## src/rtl/int_ctrl_pkg.sv

```systemverilog
// ============================================================================
//  Module      : int_ctrl_pkg
//  Description : Shared constants and FSM encoding for the interrupt controller.
//  Revision    : 1.0  initial release
// ============================================================================
`default_nettype none

package int_ctrl_pkg;

    localparam int C_MAX_SRC = 32;
    localparam int C_ID_W    = 5;

    localparam logic [3:0] C_OFF_CTRL    = 4'h0;
    localparam logic [3:0] C_OFF_ENABLE  = 4'h4;
    localparam logic [3:0] C_OFF_PENDING = 4'h8;
    localparam logic [3:0] C_OFF_STATUS  = 4'hC;

    typedef enum logic [1:0] {
        ST_IDLE    = 2'd0,
        ST_REQ     = 2'd1,
        ST_SERVICE = 2'd2
    } state_t;

endpackage

`default_nettype wire

```

## src/rtl/int_ctrl_if.sv

```systemverilog
// ============================================================================
//  Module      : int_ctrl_if
//  Description : Peripheral bus and core request/ack/done handshake bundle.
//  Revision    : 1.0  initial release
// ============================================================================
`default_nettype none

interface int_ctrl_if;
    import int_ctrl_pkg::*;

    logic [31:0]       data_i;
    logic [31:0]       addr_i;
    logic              we_i;
    logic [31:0]       data_o;
    logic              int_req_o;
    logic [C_ID_W-1:0] int_id_o;
    logic              int_ack_i;
    logic              int_done_i;

    // Controller side
    modport slave (
        input  data_i, addr_i, we_i, int_ack_i, int_done_i,
        output data_o, int_req_o, int_id_o
    );

    // Bus master / core side
    modport master (
        output data_i, addr_i, we_i, int_ack_i, int_done_i,
        input  data_o, int_req_o, int_id_o
    );

endinterface

`default_nettype wire

```

## src/rtl/int_prio_enc.sv

```systemverilog
// ============================================================================
//  Module      : int_prio_enc
//  Description : Lowest-index find-first-set over the candidate vector.
//  Revision    : 1.0  initial release
// ============================================================================
`default_nettype none

module int_prio_enc
    import int_ctrl_pkg::*;
#(
    parameter int N_SRC = 8
) (
    input  wire logic [N_SRC-1:0]  i_req,
    output logic                   o_valid,
    output logic [C_ID_W-1:0]      o_id
);

    // Scanning downward lets the lowest set index overwrite last.
    always_comb begin
        o_valid = |i_req;
        o_id    = '0;
        for (int i = N_SRC - 1; i >= 0; i--) begin
            if (i_req[i]) begin
                o_id = C_ID_W'(i);
            end
        end
    end

endmodule

`default_nettype wire

```

## src/rtl/int_ctrl.sv

```systemverilog
// ============================================================================
//  Module      : int_ctrl
//  Description : Edge-triggered, lowest-index-wins interrupt controller with
//                memory-mapped CTRL/ENABLE/PENDING/STATUS registers.
//                Optional INTC_SYNC_EN adds a 2-flop input synchronizer.
//  Revision    : 1.0  initial release
// ============================================================================
`default_nettype none

module int_ctrl
    import int_ctrl_pkg::*;
#(
    parameter int N_SRC = 8
) (
    input  wire logic              clk,
    input  wire logic              rst_n,
    input  wire logic [N_SRC-1:0]  irq_src_i,
    int_ctrl_if.slave              bus
);

    logic [N_SRC-1:0]  w_src;
    logic [N_SRC-1:0]  r_src_q;
    logic [N_SRC-1:0]  w_rise;
    logic [N_SRC-1:0]  r_pending;
    logic [N_SRC-1:0]  r_enable;
    logic              r_ctrl_en;
    logic [N_SRC-1:0]  w_cand;
    logic [N_SRC-1:0]  w_cur_onehot;
    logic              w_cur_live;
    logic [N_SRC-1:0]  w_w1c;
    logic [N_SRC-1:0]  w_clr;
    logic              w_win_valid;
    logic [C_ID_W-1:0] w_win_id;
    logic [3:0]        w_off;
    logic              w_wr_ctrl;
    logic              w_wr_enable;
    logic              w_wr_pending;
    state_t            r_state;
    state_t            w_state_nxt;
    logic              r_req;
    logic [C_ID_W-1:0] r_id;
    logic [C_ID_W-1:0] w_id_nxt;
    logic              w_ack_take;
    logic [31:0]       w_rdata;
    logic              w_unused;

`ifdef INTC_SYNC_EN
    logic [N_SRC-1:0]  r_sync1;
    logic [N_SRC-1:0]  r_sync2;

    always_ff @(posedge clk) begin
        if (!rst_n) begin
            r_sync1 <= '0;
            r_sync2 <= '0;
        end else begin
            r_sync1 <= irq_src_i;
            r_sync2 <= r_sync1;
        end
    end

    assign w_src = r_sync2;
`else
    assign w_src = irq_src_i;
`endif

    assign w_rise = w_src & ~r_src_q;

    // ------------------------------------------------------------------
    // Register decode
    // ------------------------------------------------------------------
    assign w_off        = bus.addr_i[3:0];
    assign w_wr_ctrl    = bus.we_i && (w_off == C_OFF_CTRL);
    assign w_wr_enable  = bus.we_i && (w_off == C_OFF_ENABLE);
    assign w_wr_pending = bus.we_i && (w_off == C_OFF_PENDING);
    assign w_w1c        = w_wr_pending ? bus.data_i[N_SRC-1:0] : '0;

    assign w_unused = ^{bus.addr_i[31:4], bus.data_i};

    assign w_cand       = r_pending & r_enable & {N_SRC{r_ctrl_en}};
    assign w_cur_onehot = N_SRC'(1) << r_id;
    assign w_cur_live   = |(w_cur_onehot & w_cand);

    int_prio_enc #(
        .N_SRC (N_SRC)
    ) u_prio_enc (
        .i_req   (w_cand),
        .o_valid (w_win_valid),
        .o_id    (w_win_id)
    );

    // ------------------------------------------------------------------
    // Handshake FSM
    // ------------------------------------------------------------------
    always_comb begin
        w_state_nxt = r_state;
        w_id_nxt    = r_id;
        w_ack_take  = 1'b0;
        unique case (r_state)
            ST_IDLE: begin
                if (w_win_valid) begin
                    w_state_nxt = ST_REQ;
                    w_id_nxt    = w_win_id;
                end
            end
            ST_REQ: begin
                // An ack outranks withdrawal when both happen together.
                if (bus.int_ack_i) begin
                    w_state_nxt = ST_SERVICE;
                    w_ack_take  = 1'b1;
                end else if (!w_cur_live) begin
                    w_state_nxt = ST_IDLE;
                end
            end
            ST_SERVICE: begin
                if (bus.int_done_i) begin
                    w_state_nxt = ST_IDLE;
                end
            end
            default: begin
                w_state_nxt = ST_IDLE;
            end
        endcase
    end

    assign w_clr = w_w1c | (w_ack_take ? w_cur_onehot : '0);

    always_ff @(posedge clk) begin
        if (!rst_n) begin
            r_state   <= ST_IDLE;
            r_req     <= 1'b0;
            r_id      <= '0;
            r_src_q   <= '0;
            r_pending <= '0;
            r_enable  <= '0;
            r_ctrl_en <= 1'b0;
        end else begin
            r_state   <= w_state_nxt;
            r_req     <= (w_state_nxt == ST_REQ);
            r_id      <= w_id_nxt;
            r_src_q   <= w_src;
            // New edges are ORed in after clearing so a same-cycle set wins.
            r_pending <= (r_pending & ~w_clr) | w_rise;
            if (w_wr_ctrl) begin
                r_ctrl_en <= bus.data_i[0];
            end
            if (w_wr_enable) begin
                r_enable <= bus.data_i[N_SRC-1:0];
            end
        end
    end

    // ------------------------------------------------------------------
    // Combinational read-back
    // ------------------------------------------------------------------
    always_comb begin
        w_rdata = '0;
        if (rst_n) begin
            case (w_off)
                C_OFF_CTRL:    w_rdata[0]         = r_ctrl_en;
                C_OFF_ENABLE:  w_rdata[N_SRC-1:0] = r_enable;
                C_OFF_PENDING: w_rdata[N_SRC-1:0] = r_pending;
                C_OFF_STATUS: begin
                    w_rdata[31] = (r_state == ST_SERVICE);
                    w_rdata[30] = r_req;
                    if (r_req || (r_state == ST_SERVICE)) begin
                        w_rdata[C_ID_W-1:0] = r_id;
                    end
                end
                default: w_rdata = '0;
            endcase
        end
    end

    assign bus.data_o    = w_rdata;
    assign bus.int_req_o = r_req;
    assign bus.int_id_o  = r_id;

endmodule

`default_nettype wire
```

## src/flat_wrapper.sv

```systemverilog
// flat-port wrapper written by rule: the top's interface ports become plain ports
module int_ctrl_flat import int_ctrl_pkg::*;
#(
    parameter int N_SRC = 8
)
  (clk, rst_n, irq_src_i, bus_data_i, bus_addr_i, bus_we_i, bus_int_ack_i, bus_int_done_i, bus_data_o, bus_int_req_o, bus_int_id_o);
  int_ctrl_if bus_i ();
  input  wire logic clk;
  input  wire logic rst_n;
  input  wire logic [N_SRC-1:0] irq_src_i;
  input wire logic [$bits(bus_i.data_i)-1:0] bus_data_i;
  input wire logic [$bits(bus_i.addr_i)-1:0] bus_addr_i;
  input wire logic [$bits(bus_i.we_i)-1:0] bus_we_i;
  input wire logic [$bits(bus_i.int_ack_i)-1:0] bus_int_ack_i;
  input wire logic [$bits(bus_i.int_done_i)-1:0] bus_int_done_i;
  output wire logic [$bits(bus_i.data_o)-1:0] bus_data_o;
  output wire logic [$bits(bus_i.int_req_o)-1:0] bus_int_req_o;
  output wire logic [$bits(bus_i.int_id_o)-1:0] bus_int_id_o;
  assign bus_i.data_i = bus_data_i;
  assign bus_i.addr_i = bus_addr_i;
  assign bus_i.we_i = bus_we_i;
  assign bus_i.int_ack_i = bus_int_ack_i;
  assign bus_i.int_done_i = bus_int_done_i;
  assign bus_data_o = bus_i.data_o;
  assign bus_int_req_o = bus_i.int_req_o;
  assign bus_int_id_o = bus_i.int_id_o;
  int_ctrl #(.N_SRC(N_SRC)) u_core (.clk(clk), .rst_n(rst_n), .irq_src_i(irq_src_i), .bus(bus_i));
endmodule
```

## config.mk

```make
export PLATFORM = asap7
export DESIGN_NAME = int_ctrl_flat
export DESIGN_NICKNAME = d
export VERILOG_FILES = /design/src/rtl/int_ctrl_pkg.sv /design/src/rtl/int_ctrl_if.sv /design/src/rtl/int_prio_enc.sv /design/src/rtl/int_ctrl.sv /design/src/flat_wrapper.sv
export SDC_FILE = /design/constraint.sdc
export NUM_CORES = 1
export LEC_CHECK = 0
export BUFFER_PORTS_ARGS = -buffer_cell BUFx3_ASAP7_75t_R
export CORE_MARGIN = 1
export CORE_UTILIZATION = 40
export CORNER = BC
export CTS_BUF_LIST = BUFx4_ASAP7_75t_R BUFx8_ASAP7_75t_R BUFx16f_ASAP7_75t_R
export DETAILED_ROUTE_END_ITERATION = 10
export GPL_TIMING_DRIVEN = 0
export MAX_ROUTING_LAYER = M5
export PLACE_DENSITY = 0.7
export SLEW_MARGIN = 5
export SYNTH_ARGS = -nofsm -noshare
export SYNTH_HDL_FRONTEND = slang
export SYNTH_SLANG_ARGS = --single-unit
```

## constraint.sdc

```tcl
# times in ps, capacitances in fF
create_clock -name clk -period 276 [get_ports clk]
set_input_delay 41.4 -clock clk [delete_from_list [all_inputs] [get_ports clk]]
set_output_delay 41.4 -clock clk [all_outputs]
set_load 0.5 [all_outputs]
```

==> results summary, run 1 <==
The count of port buffers added during placement came out at 38. After clock tree synthesis, the flow added hold-fix buffers numbering 0. The worst setup skew after layout is 1.96 ps. The count of unresolved DRC violations after routing is 0. During I/O placement, the number of pins put on the boundary was 115. Setup repair after global routing left no endpoint under its margin. The relative contribution of sequential cells to total power came out at between 40% and 50%.

The first global-routing pass estimated 893 um of wire. Using the TritonRoute via totals, the vias-per-cell ratio works out to 6.06. The leading cell type in the layout, fill and taps excluded is BUFx3_ASAP7_75t_R.

The total overflow reported by the global router is 0. From left edge to right edge, the die measures 10.1 um. The wire-length estimate of the detail-placed layout is 445 um. The first detailed-routing pass took 4 iterations. The largest net degree at the start of global routing came out at 11. After synthesis, the cell types taking the most area are DFFHQNx1_ASAP7_75t_R 34%, NAND2x1_ASAP7_75t_R 9.1%, BUFx2_ASAP7_75t_R 8.7%. For this design, the sink count on the clock tree is 30. The antenna diode count is 0. The area growth from synthesis to layout is 27.2%. The flow ran to the end, and the final reports show no timing, DRC or antenna violations.

The ratio of cells with drive above 1 in the final layout came out at 46.3%. In this run switching power makes up 23.1% of total power. The number of buffers created by CTS is 5. The worst-margin pin slew came out at around 53 ps. At the end of routability-driven placement, the weighted congestion stood at about 0.57.

The number of different library cells used by synthesis comes to 31. The clock tree synthesis step divided the H-tree into 2 levels. The overall routed net length is 559 um. The worst-case headroom to the max-slew limit came out at 83.5%. STA classifies the critical path startpoint as a register. The effective utilization at floorplan is 41.5%.

The worst hold path belongs to the class in2reg. Max-cap violations in this run came to 0. The combinational fraction of design power is 14.1%. The number of failing hold endpoints at the final stage came out at 0. The clock network power share is about two fifths. The clock latency at the later pin of the worst-skew pair came out at 40 ps. The mean post-synth cell area is 0.121 um^2. The post-CTS resize count came out at 0. The arrival time at the worst endpoint came out at 168 ps. The post-CTS setup-driven buffer insertion count is 0. The count of antenna-violating nets left after detailed routing came out at 0.

Setup violations remaining at the end of the flow were counted as 0. The layout filler cell count is roughly 360. The library cells used most frequently in the layout, excluding fill and tap cells, are 40 x BUFx3_ASAP7_75t_R, 31 x BUFx2_ASAP7_75t_R, 30 x DFFHQNx1_ASAP7_75t_R. After clock tree synthesis, the clock-pin slew on the worst setup and hold paths is 15 ps.

The overall power consumption is 0.383 mW. The minimum clock period after layout came out at 209 ps. The cell taking the most area after synthesis is DFFHQNx1_ASAP7_75t_R.

The top-area cell type share of the netlist area is 33.7%. The worst IR drop on VDD came out at 0.00267 V. Synthesis inferred 30 register bits.

The peak fanout along the critical path is 4. The number of buffers between clock root and the deepest sink is 2. Summed over all cells, the static leakage comes to between 20 and 25 nW. The number of warnings printed during yosys synthesis is 1. Adding up every negative setup slack in the final design gives 0 ps. The number of global-route vias before repair came out at 2022. In the synthesized netlist, the number of instances is 214.

The vertical die dimension is 10.1 um. The required time at the worst-slack endpoint came out at 235 ps. The average wire per standard cell came out at 1.64 um. The final-report max-slew violation count came to 0. The final-stage net count came out at 359. The die covers 101 um^2. The overall fraction of global-route tracks in use is a little under a tenth. The tree is rooted in a BUFx4_ASAP7_75t_R. The area of the mapped netlist came out at 26.0 um^2. The power density of the placed cells is 11600 nW/um^2. The total net switching power is 0.0885 mW. The row count came out at 29. The placeable core area came out at 62.6 um^2. The critical path is of the reg2out type.

The internal portion of total power came out at 0.294 mW. The worst path uses 75.9% of the clock period. For this run, the register share of the synthesized area comes to 33.7%. STA classifies the critical path endpoint as a primary output. The routed layout has 2067 vias. The fmax is 4770 MHz. TritonCTS built the clock tree. In this run, the number of DRC markers left after iteration 0 of detailed routing was 65.
worst max-delay path: stages (launching register included):
cell	delay [ps]
DFFHQNx1_ASAP7_75t_R	48
NAND2x1_ASAP7_75t_R	15
NAND2x1_ASAP7_75t_R	15
OA222x2_ASAP7_75t_R	27
NOR2x1_ASAP7_75t_R	7
BUFx3_ASAP7_75t_R	14
area by class of cell:
type | instances | area (um^2) | area share [%]
multi-input combinational | 128 | 13.5 | 40.9
sequential | 30 | 8.75 | 26.5
timing repair buffer | 38 | 3.32 | 10.1
buffer | 35 | 2.73 | 8.26
tap | 58 | 1.69 | 5.12
tie | 24 | 1.05 | 3.18
clock buffer | 8 | 1.04 | 3.13
inverter | 20 | 0.948 | 2.87
metal layers:
layer  up-vias  wire (um)  track usage (%)
M1         842          -                -
M2        1061        226             15.6
M3         122        255             13.1
M4          42         49             2.68
M5           0         28             2.66
M6           0          0                -
M7           -          0                -
path summary, 6_finish.rpt:
kind	from	to	slack [ps]	cells past startpoint
worst max-delay path	u_core.r_state[0]	bus_data_o[0]	67	5
worst min-delay path	irq_src_i[7]	u_core.r_src_q[7]	12	2
worst max register to register	u_core.r_ctrl_en	u_core.r_state[0]	105	5
worst min register to register	u_core.r_src_q[4]	u_core.r_pending[4]	38	1
cells by family (layout without fill, tap and decap cells):
| family | count (synthesis) | count (layout) | synth area share (%) |
|---|---|---|---|
| AOI/OAI and AO/OA | 47 | 47 | 22.5 |
| other | 1 | 24 | 0.168 |
| buffers and inverters | 55 | 101 | 14.1 |
| and+or+nand+nor | 81 | 81 | 29.5 |
| DFF | 30 | 30 | 33.7 |
cell usage after synthesis, drive strengths merged:
master	count
AND5	2
AND4	7
AOI21	1
DFFHQN	30
AND2	9
OAI21	2
NOR2	15
OAI22	6
AO32	8
BUF	35
OR4	5
OA222	5
OA21	3
TIELO	1
AO21	3
OR3	5
AND3	6
NOR3	1
AO22	1
INV	20
NAND2	28
OA211	18
OR2	3
power groups by stage:
stage	Sequential [mW]	Combinational, mW	Clock (mW)
final	0.180	0.0540	0.149
after global routing	0.180	0.0568	0.154
after CTS	0.180	0.0536	0.149
after detailed placement	0.185	0.0535	0
after global placement	0.185	0.0532	0
after floorplan	0.184	0.0363	0
flip-flops by register name, summed over array words and instances, names as in the netlist:
register / cells
u_core.r_state: 2
u_core.r_pending: 8
u_core.bus.int_id_o: 3
u_core.r_src_q: 8
u_core.r_ctrl_en: 1
u_core.r_enable: 8
through the flow:
stage	utilization [%]	hold WS [ps]	area, um^2	std cells	setup slack [ps]
final	52.8	11.8	33.0	341	66.5
after global routing	52.8	10.9	33.0	341	61.9
after CTS	52.8	11.5	33.0	341	66.4
after detailed placement	51.1	38.0	32.0	333	79.4
after global placement	51.1	37.4	32.0	333	78.8
after floorplan	-	37.3	27.0	237	116
Power figures use the tool's default switching activity.
==> inputs of run 2 (changes only) <==
--- a/config.mk
+++ b/config.mk
@@ -5,6 +5,7 @@
 export SDC_FILE = /design/constraint.sdc
 export NUM_CORES = 1
 export LEC_CHECK = 0
+export ABC_AREA = 1
 export BUFFER_PORTS_ARGS = -buffer_cell BUFx3_ASAP7_75t_R
 export CORE_MARGIN = 1
 export CORE_UTILIZATION = 40
@@ -13,7 +14,7 @@
 export DETAILED_ROUTE_END_ITERATION = 10
 export GPL_TIMING_DRIVEN = 0
 export MAX_ROUTING_LAYER = M5
-export PLACE_DENSITY = 0.7
+export PLACE_DENSITY = 0.71
 export SLEW_MARGIN = 5
 export SYNTH_ARGS = -nofsm -noshare
 export SYNTH_HDL_FRONTEND = slang
==> constraint.sdc (replaced) <==
# times in ps, capacitances in fF
create_clock -name clk -period 190 [get_ports clk]
set_input_delay 28.5 -clock clk [delete_from_list [all_inputs] [get_ports clk]]
set_output_delay 28.5 -clock clk [all_outputs]
set_load 0.5 [all_outputs]
==> results summary, run 2 <==
The final-report max-slew violation count is 0 (unchanged). The signal on the critical path passes through AND2x2, INVx3, AND3x1, AOI21x1, AOI21x1, BUFx3. The final cell utilization of the core is 54.0% (+1.2 points). The first-pass iteration count of the detailed router is 4 (unchanged). The count of antenna-violating nets left after detailed routing came to 0 (unchanged). The critical path ends at bus_data_o[0]. The mean post-synth cell area came out at 0.114 um^2 (-6.1%). The detailed placer's ending HPWL was 464 um (+4.3%).

The required time at the worst-slack endpoint is 162 ps (-73 ps). Setup repair after global routing could not meet its margin everywhere. The total overflow reported by the global router was 0 (unchanged). On the critical path the largest part of the delay comes from flip-flops. The cell leakage power is 24.2 nW (+13%). The count of port buffers added during placement is 37 (-2.6%). The worst-case headroom to the max-slew limit came to 75.5% (-7.9 points). The commonest cells after synthesis are 30 x DFFHQNx1_ASAP7_75t_R, 30 x INVx1_ASAP7_75t_R, 28 x BUFx2_ASAP7_75t_R. The number of distinct library cell variants in the gate-level netlist after synthesis is 29 (-6.5%).

The peak fanout along the critical path is 4 (unchanged). The count of maximum capacitance violations is 0 (unchanged). In this run the worst setup path begins at u_core.r_state[1]. The total net switching power was 0.142 mW (+60%).

The total I/O pin count came out at 115 (unchanged). The weighted congestion reported at the end of routability-driven placement is 0.609 (+6.8%). The synthesized-area fraction occupied by ao, oa, aoi and oai cells came to 22.6% (+0.075 points). The vertical die dimension came out at 10.4 um (+3.3%). The overall fraction of global-route tracks in use came out at 8.86% (-0.20 points). The number of warnings printed during yosys synthesis is 1 (unchanged). The ratio of cells with drive above 1 in the final layout was 41.6% (-4.7 points).

The share of synthesized registers carrying an async set or reset is 0% (unchanged). The basic-gate share of the synthesized area counting and, or, nand and nor cells came out at 31.1% (+1.7 points). The worst-margin pin slew is 78.4 ps (+25.4 ps). Relative to the synthesized area, the layout overhead comes to 29.2%. The top cell types in the final layout, fill and taps aside, are 45 x BUFx3_ASAP7_75t_R, 35 x BUFx2_ASAP7_75t_R, 29 x INVx1_ASAP7_75t_R, 29 x DFFHQNx1_ASAP7_75t_R. The arrival time at the worst endpoint came out at 161 ps (-7 ps).

The clock latency at the later pin of the worst-skew pair is 41 ps (about the same). The number of buffers created by CTS is 5 (unchanged). The cell area reported after detailed placement is 34.1 um^2 (+6.7%). The power density of the placed cells came out at 16400 nW/um^2 (+42%). Ranked by total cell area, the synthesized netlist is headed by DFFHQNx1_ASAP7_75t_R 31%, NOR2x1_ASAP7_75t_R 7.5%, BUFx2_ASAP7_75t_R 7.3%. The relative contribution of sequential cells to total power is 43.2% (-3.8 points). The logic depth of the worst path, buffers included was 6 (+1). The via-per-instance ratio came out at 5.67 (-6.5%). In this run the critical register-to-register path is launched from u_core.r_state[1]. In this run the most critical hold path is launched from bus_data_i[0]. The count of unresolved DRC violations after routing came out at 0 (unchanged). The worst setup skew after layout came out at 2.16 ps (+0.197 ps). The top-area cell type share of the netlist area came to 31.1% (-2.6 points). The internal portion of total power came to 0.455 mW (+55%). The slowest stage of the critical path belongs to the cell DFFHQNx1_ASAP7_75t_R.

The synthesis-stage register bit count came out at 30 (unchanged). The area of the die was 108 um^2 (+6.7%). The flow ran to the end, and the final reports show no timing, DRC or antenna violations. The worst-case reg-to-reg path depth is 8 (+3).

The type of the tightest min-delay check is in2reg. The first-pass GRT wire length came to 945 um (+5.8%). Dividing the final minimum period by the clock period gives between 90 and 100%.

Leaving out fill and tap cells, the most frequent cell in the layout is BUFx3_ASAP7_75t_R. The effective utilization at floorplan came out at 41.8% (+0.28 points). The worst IR drop on VDD is 0.00381 V (+43%). The final-stage net count is 403 (+12%). The clock input transition at the sequential cells of the worst setup and hold paths was 16 ps (+2 ps). The antenna diode count came out at 0 (unchanged). The largest net degree at the start of global routing came out at 12 (+1).

The area of the mapped netlist came to 28.1 um^2 (+8.4%). The number of failing hold endpoints at the final stage came out at 0 (unchanged). In the final layout, the registers with the most flip-flops are u_core.r_enable (8), u_core.r_pending (8), u_core.r_src_q (8). The fmax came out at 5290 MHz. The switching part of the total was 23.7% (+0.58 points). The final-layout setup total negative slack came out at 0 ps (unchanged).

The adder-cell area share of the yosys netlist came out at 0% (unchanged). The worst path in the final design needs a cycle of ~190 ps, including I/O delays and setup. For this run, the leading register cell type out of synthesis is DFFHQNx1_ASAP7_75t_R. The biggest area contributor in the post-synthesis netlist is DFFHQNx1_ASAP7_75t_R.

The overall routed net length came out at 580 um (+3.8%). The largest family of logic cells by synthesized area is simple AND/OR/NAND/NOR gates. The clock network power share is 42.9% (+4.0 points).

The combinational fraction of design power came out at 13.9% (-0.2 points). Among the stages of the critical path, the cell type that occurs most often is AOI21x1_ASAP7_75t_R. The average wire per standard cell came out at 1.50 um (-8.6%). The worst setup path is of the reg2out kind. The stage delay of the slowest cell on the critical path came to 39 ps (-9 ps).

The number of buffers between clock root and the deepest sink was 2 (unchanged). The number of instances in the synthesized netlist came to 247 (+15%). The worst setup path is captured at a primary output. The count of final setup violators came out at 0 (unchanged). The CTS tree is done. The register-to-register setup slack is 24 ps (-81 ps). The row count came out at 30 (+3.4%). The number of global-route vias before repair came out at 2134 (+5.5%). The layout filler cell count came out at 390 (+9.9%). The type of origin of the critical path is a register. Clock tree synthesis selected as its root buffer the cell BUFx4_ASAP7_75t_R.

The placeable core area was 67.4 um^2 (+7.6%). The post-layout instance area is 36.4 um^2 (+10%). The deepest level of the CTS H-tree is 2 (unchanged).

The hold-critical path depth is 2 (unchanged). The total buffers and inverters traversed by the critical path came out at 2 (+1). The chip width is 10.4 um (+3.3%). The post-synthesis sequential area ratio is 31.1% (-2.6 points).

The synthesized-area fraction occupied by xor and xnor cells is 0% (unchanged). The worst register-to-register path ends at u_core.r_pending[4]. The via count is 2193 (+6.1%).

The number of sinks driven by the clock tree came out at 30 (unchanged). The DRC marker count from the first detailed-route iteration is 40 (-38%).
-- run 2: cell type report --
| cell class | count | area [um^2] | area share, % |
|---|---|---|---|
| multi-input combinational | 148 | 15.1 | 41.6 |
| sequential | 30 | 8.76 | 24.1 |
| timing repair buffer | 49 | 4.17 | 11.5 |
| buffer | 33 | 2.61 | 7.18 |
| tap | 60 | 1.75 | 4.81 |
| inverter | 35 | 1.66 | 4.57 |
| clock buffer | 7 | 1.15 | 3.17 |
| tie | 24 | 1.05 | 2.89 |
| clock inverter | 1 | 0.0729 | 0.200 |
-- run 2: timing repair --
| item | 4_1_cts | 5_1_grt |
|---|---|---|
| endpoints found under the setup margin | 3 | 2 |
| pin swaps | 1 | 0 |
| cloned | 0 | 0 |
| hold endpoints to repair | 8 | 0 |
| setup buffers | 4 | 0 |
| resized for setup | 4 | 1 |
| hold buffers | 8 | 0 |
-- run 2: worst min-delay path by stage --
stage	slack (ps)	endpoint
2_1_floorplan	31	u_core.r_src_q[6]
5_1_grt	1	u_core.r_ctrl_en
4_1_cts	2	u_core.r_ctrl_en
3_3_place_gp	37	u_core.r_pending[7]
6_report	2	u_core.r_ctrl_en
3_5_place_dp	37	u_core.r_pending[2]
-- run 2: layer usage --
layer  GRT usage (%)  routed length [um]  up-vias
M1                 -                   -      922
M2              14.6                 228     1099
M3              13.5                 271      135
M4              2.38                  51       37
M5              2.63                  29        0
M6                 -                   0        0
M7                 -                   0        -
-- run 2: cell families after synthesis --
kind of cell	count (synthesis)
AND/OR/NAND/NOR	92
buffers and inverters	68
other	1
AO/OA/AOI/OAI	56
flip-flops	30
-- run 2: power by group through the flow --
stage	clock network (mW)	registers [mW]	logic, mW
3_3_place_gp	0	0.266	0.0779
2_1_floorplan	0	0.265	0.0549
6_report	0.256	0.258	0.0831
4_1_cts	0.258	0.258	0.0827
3_5_place_dp	0	0.266	0.0786
5_1_grt	0.264	0.258	0.0875
-- run 2: metrics by stage --
step	power, mW	hold slack (ps)	instances	setup slack [ps]
global placement	0.343	36.6	367	-0.718
finish	0.597	2.46	387	0.836
global route	0.610	1.15	387	-5.75
detailed placement	0.344	36.7	367	-0.192
floorplan	0.320	31.3	270	37.8
CTS	0.598	1.94	387	0.535
==> inputs of run 3 (changes only) <==
--- a/config.mk
+++ b/config.mk
@@ -8,13 +8,12 @@
 export ABC_AREA = 1
 export BUFFER_PORTS_ARGS = -buffer_cell BUFx3_ASAP7_75t_R
 export CORE_MARGIN = 1
-export CORE_UTILIZATION = 40
+export CORE_UTILIZATION = 43
 export CORNER = BC
 export CTS_BUF_LIST = BUFx4_ASAP7_75t_R BUFx8_ASAP7_75t_R BUFx16f_ASAP7_75t_R
 export DETAILED_ROUTE_END_ITERATION = 10
-export GPL_TIMING_DRIVEN = 0
 export MAX_ROUTING_LAYER = M5
-export PLACE_DENSITY = 0.71
+export PLACE_DENSITY = 0.76
 export SLEW_MARGIN = 5
 export SYNTH_ARGS = -nofsm -noshare
 export SYNTH_HDL_FRONTEND = slang
==> results summary, run 3 (synthesized netlist as in run 2, its figures left out) <==
The average wire per standard cell is 1.49 um (-0.29%). The deepest level of the CTS H-tree is 2 (unchanged). The vertical die dimension is 10.1 um (-2.9%). The effective utilization at floorplan was 44.7% (+2.9 points). The count of antenna-violating nets left after detailed routing came to 0 (unchanged). The logic depth of the worst path, buffers included came out at 6 (unchanged).

The first-pass iteration count of the detailed router is 4 (unchanged). The overall power consumption is 0.513 mW (-14%). The area used by multi-input combinational logic came to 15.1 um^2 (about the same). The weighted congestion reported at the end of routability-driven placement is 0.593 (-2.6%). The library cells used most frequently in the layout, excluding fill and tap cells, are 45 x BUFx3_ASAP7_75t_R, 29 x INVx1_ASAP7_75t_R, 27 x DFFHQNx1_ASAP7_75t_R.

The detailed placer's ending HPWL was 418 um (-10%). The area of the die came out at 102 um^2 (-5.7%). The number of buffers created by CTS was 5 (unchanged). The fmax came to 5240 MHz (-0.90%). The first-pass GRT wire length came out at 878 um (-7.1%). By startpoint and endpoint, the worst setup path is classified as reg2out. The critical path endpoint category is a primary output. The run finished, with violations left. The required time at the worst-slack endpoint came out at 162 ps (about the same). The DRC marker count from the first detailed-route iteration came out at 35 (-13%). The final-stage net count came out at 374 (-7.2%). The total I/O pin count came to 115 (unchanged).

Walking the worst path, the cells encountered are AND2x2, INVx3, AND3x1, AOI21x1, AOI21x1, BUFx3. The count of unresolved DRC violations after routing is 0 (unchanged). The count of maximum capacitance violations came out at 0 (unchanged). The overall routed net length was 532 um (-8.3%). The worst-margin pin slew is 80.9 ps (+2.48 ps). The cell leakage power came out at 21.4 nW (-12%). The largest net degree at the start of global routing came to 33 (+21). The total buffers and inverters traversed by the critical path came out at 2 (unchanged). The number of buffers between clock root and the deepest sink was 2 (unchanged).

The largest registers in the layout are u_core.r_enable (8), u_core.r_pending (8), u_core.r_src_q (8). The chip width is 10.1 um (-2.9%). The final cell count without fillers came out at 356 (-8.0%). The worst-case reg-to-reg path depth is 6 (-2). The via-per-instance ratio was 5.83 (+2.9%). The cell chosen for the clock root is BUFx4_ASAP7_75t_R. The stage delay of the slowest cell on the critical path came out at 41 ps (+2 ps). The worst setup skew after layout is 2.79 ps (+0.633 ps). The placeable core area was 63.0 um^2 (-6.5%). The type of origin of the critical path is a register.

The clock latency at the later pin of the worst-skew pair is 41 ps (about the same). Broken down by cell family, the worst path's largest delay share belongs to flip-flops. The via count is 2076 (-5.3%).

The number of sinks driven by the clock tree came out at 30 (unchanged). The arrival time at the worst endpoint came out at 162 ps (+2 ps). The library cell used most frequently in the layout, excluding fill and tap cells, is BUFx3_ASAP7_75t_R.

The number of failing hold endpoints at the final stage is 0 (unchanged). The final worst setup slack was -0.875 ps (-1.71 ps). The slowest stage of the critical path is the DFFHQNx1_ASAP7_75t_R cell. Setup repair after global routing could not meet its margin everywhere. The most prevalent standard cell on the critical path is AOI21x1_ASAP7_75t_R. The area used by sequential logic in the layout came to 8.79 um^2 (+0.33%). The count of final setup violators is 1 (+1). The worst-case headroom to the max-slew limit came out at 74.7% (-0.77 points).

The number of global-route vias before repair came out at 2077 (-2.7%). The layout filler cell count is 366 (-6.2%). The ratio of cells with drive above 1 in the final layout is 36.2% (-5.3 points). The power density of the placed cells came out at 15200 nW/um^2 (-7.2%). The hold-critical path depth is 2 (unchanged). The CTS tree is done. The minimum hold slack is 2.97 ps (+0.505 ps).

The final-layout setup total negative slack is -0.875 ps (-0.875 ps). The peak fanout along the critical path is 4 (unchanged). The total placed cells including tap cells is 336 (-8.4%). From synthesis to final layout, the design area changed by 19.7%. The clock input transition at the sequential cells of the worst setup and hold paths came out at 15 ps (-2 ps). The worst IR drop on VDD came out at 0.00324 V (-15%). The final cell utilization of the core came to 53.5% (-0.52 points). The overall fraction of global-route tracks in use is 8.75% (-0.11 points). The checks that failed: setup timing.

The final-report max-slew violation count is 0 (unchanged). The minimum clock period after layout is 191 ps (+1.71 ps). The row count came out at 29 (-3.3%). The antenna diode count is 0 (unchanged). The portion of the clock cycle consumed by the worst path in the final layout is 100% (+0.90 points). The min-delay analysis places its worst path in the category in2reg. The count of port buffers added during placement was 38 (+2.7%). The total overflow reported by the global router came out at 0 (unchanged).
## run 3: where the power goes
part / internal, mW / switching, mW / total, mW
registers: 0.250 / 0.00842 / 0.258
clock network: 0.100 / 0.0843 / 0.185
logic: 0.0368 / 0.0334 / 0.0702
total: 0.387 / 0.126 / 0.513
## run 3: final timing paths
| kind | from | endpoint | slack (ps) |
|---|---|---|---|
| worst max-delay path | u_core.r_state[1] | bus_data_o[0] | -0.9 |
| worst min-delay path | bus_data_i[0] | u_core.r_ctrl_en | 3 |
| worst max register to register | u_core.r_ctrl_en | u_core.bus.int_id_o[1] | 29 |
| worst min register to register | u_core.r_src_q[2] | u_core.r_pending[2] | 37 |
## run 3: what timing repair did
action,CTS,global route
resized for setup,3,2
hold buffers,8,0
setup endpoints to repair,3,3
pin swaps,2,0
setup buffers,3,1
hold endpoints to repair,8,0
## run 3: area by class of cell
type	instances	share of cell area, %
Sequential cell	30	26.1
Clock inverter	1	0.173
Timing Repair Buffer	53	13.4
Tie cell	24	3.12
Tap cell	58	5.02
Inverter	35	4.94
Clock buffer	7	2.34
Multi-Input combinational cell	148	44.9
## run 3: worst reg2reg max path, stage delays in order (launching register included)
cell	delay, ps
DFFHQNx1_ASAP7_75t_R	45
INVx4_ASAP7_75t_R	18
OAI21x1_ASAP7_75t_R	18
AND2x2_ASAP7_75t_R	20
AOI21x1_ASAP7_75t_R	22
NOR2x1_ASAP7_75t_R	14
AOI211x1_ASAP7_75t_R	11
## run 3: routing by layer
metal  track usage [%]  wire, um
M2                14.7       197
M7                   -         0
M6                   -         0
M4                3.16        71
M3                12.6       232
M5                2.54        31
## run 3: per-stage QoR
stage	instance area [um^2]	worst slack, ps
3_5_place_dp	31.8	22.2
4_1_cts	33.6	-2.11
2_1_floorplan	29.1	37.8
5_1_grt	33.7	-5.52
3_3_place_gp	31.8	23.2
6_report	33.7	-0.875
